==> src/rtl/regfile_sb_pkg.sv <==
// rtl/regfile_sb_pkg.sv - shared types and default sizes for the scoreboarded register file
package regfile_sb_pkg;

    localparam int DefWidth = 16;
    localparam int DefDepth = 16;

    typedef enum logic {
        IDLE  = 1'b0,
        CLEAR = 1'b1
    } sweepState_e;

endpackage

==> src/rtl/regfile_sweep.sv <==
// rtl/regfile_sweep.sv - sequential clear sweep: one register per cycle, ready low while sweeping
module regfile_sweep
    import regfile_sb_pkg::*;
#(
    parameter int DEPTH = DefDepth,
    parameter int SELW  = $clog2(DEPTH)
) (
    input  logic            clk,
    input  logic            rst,
    input  logic            clr,
    output logic            ready,
    output logic            done,
    output logic            sweepEn,
    output logic [SELW-1:0] sweepIdx
);

    localparam logic [SELW-1:0] LastIdx = SELW'(DEPTH - 1);

    sweepState_e     state, stateNext;
    logic [SELW-1:0] cnt, cntNext;

    always_ff @(posedge clk) begin
        if (!rst) begin
            state <= IDLE;
            cnt   <= '0;
        end else begin
            state <= stateNext;
            cnt   <= cntNext;
        end
    end

    always_comb begin
        stateNext = state;
        cntNext   = cnt;
        ready     = 1'b1;
        done      = 1'b0;
        sweepEn   = 1'b0;
        case (state)
            IDLE: begin
                if (clr) begin
                    stateNext = CLEAR;
                    cntNext   = '0;
                end
            end
            CLEAR: begin
                ready   = 1'b0;
                sweepEn = 1'b1;
                cntNext = cnt + 1'b1;
                if (cnt == LastIdx) begin
                    stateNext = IDLE;
                    // a reset landing on the final cycle aborts the sweep, so no pulse
                    done      = rst;
                end
            end
            default: stateNext = IDLE;
        endcase
    end

    assign sweepIdx = cnt;

endmodule

==> src/rtl/regfile_sb.sv <==
// rtl/regfile_sb.sv - register file with per-register busy bits and clear sweep
// Optional write-to-read forwarding enabled by defining REGFILE_BYPASS_EN.
module regfile_sb
    import regfile_sb_pkg::*;
#(
    parameter int WIDTH   = DefWidth,
    parameter int DEPTH   = DefDepth,
    parameter int SELW    = $clog2(DEPTH),
    parameter int ZERO_R0 = 0
) (
    input  logic             clk,
    input  logic             rst,
    input  logic             wen,
    input  logic [SELW-1:0]  selRd,
    input  logic [WIDTH-1:0] rd,
    input  logic [SELW-1:0]  selRs,
    input  logic [SELW-1:0]  selRt,
    output logic [WIDTH-1:0] rs,
    output logic [WIDTH-1:0] rt,
    input  logic             iss,
    input  logic [SELW-1:0]  selIss,
    output logic             busyRs,
    output logic             busyRt,
    input  logic             clr,
    output logic             ready,
    output logic             done
);

    logic [WIDTH-1:0] regs [DEPTH];
    logic [DEPTH-1:0] busy;
    logic             sweepEn;
    logic [SELW-1:0]  sweepIdx;
    logic             writeOk;
    logic             issueOk;

    regfile_sweep #(
        .DEPTH (DEPTH),
        .SELW  (SELW)
    ) u_sweep (
        .clk      (clk),
        .rst      (rst),
        .clr      (clr),
        .ready    (ready),
        .done     (done),
        .sweepEn  (sweepEn),
        .sweepIdx (sweepIdx)
    );

    // register 0 is never written nor issued when hardwired, so it stays zero and idle
    assign writeOk = ready && wen && !((ZERO_R0 != 0) && (selRd == '0));
    assign issueOk = ready && iss && !((ZERO_R0 != 0) && (selIss == '0));

    always_ff @(posedge clk) begin
        if (!rst) begin
            regs <= '{default: '0};
            busy <= '0;
        end else begin
            if (writeOk) begin
                regs[selRd] <= rd;
                busy[selRd] <= 1'b0;
            end
            // issue is applied after the write so a same-index collision leaves busy set
            if (issueOk) begin
                busy[selIss] <= 1'b1;
            end
            if (sweepEn) begin
                regs[sweepIdx] <= '0;
                busy[sweepIdx] <= 1'b0;
            end
        end
    end

    always_comb begin
        rs     = regs[selRs];
        rt     = regs[selRt];
        busyRs = busy[selRs];
        busyRt = busy[selRt];
`ifdef REGFILE_BYPASS_EN
        if (writeOk && (selRd == selRs)) begin
            rs     = rd;
            busyRs = issueOk && (selIss == selRs);
        end
        if (writeOk && (selRd == selRt)) begin
            rt     = rd;
            busyRt = issueOk && (selIss == selRt);
        end
`endif
    end

endmodule

==> config.mk <==
export PLATFORM = ihp-sg13g2
export DESIGN_NAME = regfile_sb
export DESIGN_NICKNAME = d
export VERILOG_FILES = /design/src/rtl/regfile_sb_pkg.sv /design/src/rtl/regfile_sweep.sv /design/src/rtl/regfile_sb.sv
export SDC_FILE = /design/constraint.sdc
export NUM_CORES = 1
export LEC_CHECK = 0
export BUFFER_PORTS_ARGS = -buffer_cell sg13g2_buf_2
export CAP_MARGIN = 30
export CORE_UTILIZATION = 52
export DETAILED_ROUTE_END_ITERATION = 12
export GPL_TIMING_DRIVEN = 1
export PLACE_DENSITY_LB_ADDON = 0.12
export SETUP_SLACK_MARGIN = 0.15
export SLEW_MARGIN = 25
export SYNTH_ARGS = -nofsm -noshare
export SYNTH_HDL_FRONTEND = slang
export SYNTH_SLANG_ARGS = --single-unit
==> constraint.sdc <==
create_clock -name clk -period 2.8 [get_ports clk]
set_input_delay 0.42 -clock clk [delete_from_list [all_inputs] [get_ports clk]]
set_output_delay 0.42 -clock clk [all_outputs]
set_load 0.005 [all_outputs]
==> metrics list <==
* Wire length of the first global-routing pass: 98.7 mm
- The most numerous cell type found on the critical path is sg13g2_buf_2.
- The flow ran to the end, and the final reports show no timing, DRC or antenna violations.
- The worst path needs 2210 ps of the cycle, external delays included.
* Count of TritonRoute iterations in the first routing pass: 6
* Compound-cell area share of the yosys netlist: 12.7%
* Final setup violating endpoints: 0
- After detailed routing, the number of remaining DRC violations is 0.
* Post-detailed-route via-to-cell ratio: 6.23
- Iteration-0 DRC Markers: 526
* Detail-routed net length per standard cell: 32.4 um
* CP Capture Type: output port
- Total number of yosys warnings: 1
- The congestion estimate from routability-driven global placement came to 0.493.
- The worst pin sits at a relative slew slack of 73.3%.
- The synthesized design spends more area on one cell type than any other, namely sg13g2_dfrbpq_1.
* Cells after synthesis: 1630
- Clock Root Buffer: sg13g2_buf_8
- The initialized floorplan defines 64 standard-cell rows.
- The worst setup path is launched from an input port.
* Final HPWL from detailed placement: 53.8 mm
* Largest net degree at the start of global routing: 9
- Summing the sequential cell areas from Yosys gives 43.8% of the chip area.
* Critical path required time: 2380 ps
* Power density normalized to cell area: 282 nW/um^2
* Die Area: 78000 sq um
* Clock network latency to the later pin of the worst-skew pair: 310 ps
- Hold buffers post-CTS: 0
* Post-Synthesis Cell Area: 31000 sq um
- Clock tree synthesis found a total of 277 sinks.
* Cell internal power dissipation: 8040 uW
- Adding up every negative setup slack in the final design gives 0 ps.
- Total routed wirelength: 65.8 mm
- Vias in the first global route: 13.1k
- Number of max-fanout violations in the final report: 0
- The final-report max-slew violation count came to 0.
- Max-cap check violation count: 0
* Mean cell area of the mapped netlist: 19.0 sq um
- The initial antenna violation count came to 0.
* Core region area: 59000 sq um
* Worst VDD drop: 14.7 mV
- WL Metal2: 32.9 mm
- The number of different library cells used by synthesis comes to 30.
* Number of well-tap cells placed: 0
- The initial utilization of the core area, before any placement, comes to 52.6%.
- In this run the tool buffered the top-level ports with 72 buffer cells.
- Die width: 279 um
- Number of diodes: 0
- Post-CTS setup-driven buffer insertion count: 0
- After synthesis, the most frequently instantiated cells are 518 x sg13g2_nand2_1, 277 x sg13g2_dfrbpq_1, 170 x sg13g2_a21oi_1, 136 x sg13g2_mux4_1, 92 x sg13g2_a21oi_2.
* Number of hold violations in the final report: 0
- Clock-pin slew of the registers on the worst-case setup and hold paths: 30 ps
- In the final layout, the share of cells above drive strength 1 is 15.3%.
* Ranking of synthesized cells by area: sg13g2_dfrbpq_1 44%, sg13g2_mux4_1 17%, sg13g2_nand2_1 12%
* Layout overhead on the synthesized area: 10.3%
- P_leak: 1.72 uW
- The critical path goes through buf_2 > buf_4 > buf_1 > mux4_1 > a22oi_1 > nand2_1 > buf_2.
* Global route total overflow: 0
- The finished layout holds 2029 standard cells, fillers aside.
* TritonCTS buffer count: 44
- Counting along the longest clock path gives a buffer depth of 3.
- In the post-synthesis netlist, the cell with the most instances is sg13g2_nand2_1.
* Metal3 Routed Length: 30.7 mm
- Critical path class: input port to output port
- The design draws 9630 uW.
- Combinational family with the most area after synthesis: simple AND/OR/NAND/NOR gates
- The largest individual stage delay along the critical path comes from the cell sg13g2_buf_1.
* Combinational share of power: 6.7%
- Via count: 12.6k
- Clock skew: 14.1 ps
* Unrepaired setup endpoints after global routing: false
- In the detailed route, the total length drawn on Metal4 is 2.21 mm.
- The worst path uses 79.0% of the clock period.
- Simple-gate portion of the synthesized area: 16.7%
* Utilization after layout: 58.0%
* Tightest Hold Check Type: input port to register
* Total number of nets in the final design: 2062
- In this run, synthesis produced a sequential element count of 277.
- Main synth FF type: sg13g2_dfrbpq_1
* Seq pwr share: 56.4%
- Switching pwr: 1590 uW
- Share of the synthesized netlist area taken by xor and xnor gates: 0%
- In the global route stage, overall resource usage came out at 11.1%.
- Once placement completed, the tool counted placed cells totaling 1979.
- After synthesis, the largest area contributor takes up 43.8% of total cell area.
- Measured along the y axis, the die boundary spans 279 um.
- 73 I/O pins were placed.
* Number of H-tree levels: 3
* Timing-limited maximum frequency: 0.452 GHz
- For this run, the slowest stage of the critical path takes 360 ps.
- For the pin with the worst max-slew slack, the measured transition is 670 ps.
* Maximum fanout encountered on the critical timing path: 8
- Number of gates resized after cts: 0
* Switching Share: 16.5%
- The detail route stage leaves a number of antenna-violating nets equal to 0.
- Data on the critical path arrives at its endpoint at 1790 ps.
* Proportion of synthesized area in mux cells: 16.7%
- Clock tree from TritonCTS: built
* Clock Power Share: 36.9%
==> area by class of cell <==
class / count / area, sq um
Fill cell: 3089 / 24800
Clock buffer: 50 / 2050
Sequential cell: 277 / 13600
Multi-Input combinational cell: 1145 / 14300
Tie cell: 277 / 2010
Inverter: 4 / 21.8
Timing Repair Buffer: 276 / 2240
==> kinds of logic after synthesis <==
group	count (synthesis)
other cells	1
simple gates	646
compound gates	363
mux	136
flops	277
buf+inv	207
==> stage by stage <==
step	instance area, sq um	setup slack, ps	hold slack [ps]
floorplan	33000	1220	282
global placement	32200	612	297
detailed placement	32200	573	301
CTS	34200	584	249
global route	34200	497	251
finish	34200	589	286
==> per-layer routing <==
metal   GRT usage [%]  share of wire (%)
Metal2           25.7                 50
Metal3           18.8                 47
Metal4          0.492                3.4
Metal5              0                  0
==> path summary, 6_finish.rpt <==
check / cells after the start / start / slack (ps) / endpoint
setup / recovery: 7 / selRs[0] / 590 / rs[9]
hold reg to reg: 2 / regs[178] / 310 / regs[178]
hold / removal: 3 / rd[3] / 290 / regs[211]
setup reg to reg: 6 / u_sweep.state / 880 / regs[186]
==> sequential cells by signal, summed over array words and instances (netlist names) <==
register          cells
busy                 16
regs                256
u_sweep.state         1
u_sweep.sweepIdx      4
==> worst max-delay path, delay by kind of cell <==
family	cells	cell delay [ps]
and+or+nand+nor	1	90
AOI/OAI and AO/OA	1	130
buffers and inverters	4	820
muxes	1	330
==> placed cells by master, fill, tap and decap left out <==
master,instances
sg13g2_and2_1,4
sg13g2_nor2_1,15
sg13g2_buf_2,92
sg13g2_mux4_1,136
sg13g2_nand2b_2,4
sg13g2_inv_1,4
sg13g2_buf_16,40
sg13g2_nand2_2,33
sg13g2_nand2_1,518
sg13g2_a21oi_1,170
sg13g2_nor2_2,10
sg13g2_o21ai_1,17
sg13g2_buf_4,3
sg13g2_nand3_1,15
sg13g2_nand2b_1,5
sg13g2_and4_1,1
sg13g2_nor4_2,4
sg13g2_nand4_1,4
sg13g2_nor3_1,1
sg13g2_nor2b_2,4
sg13g2_dfrbpq_1,277
sg13g2_buf_1,178
sg13g2_tiehi,277
sg13g2_a22oi_1,84
sg13g2_a21oi_2,92
sg13g2_or2_1,3
sg13g2_nand3b_1,2
sg13g2_nor3_2,16
sg13g2_buf_8,13
sg13g2_nor2b_1,7
==> power by group through the flow <==
| stage | sequential (uW) | combinational, uW | clock [uW] |
|---|---|---|---|
| floorplan | 5470 | 572 | 0 |
| global placement | 5480 | 623 | 0 |
| detailed placement | 5480 | 630 | 0 |
| CTS | 5430 | 631 | 3570 |
| global route | 5430 | 684 | 3730 |
| finish | 5430 | 641 | 3560 |
No activity file was read; power rests on OpenSTA's default activity.
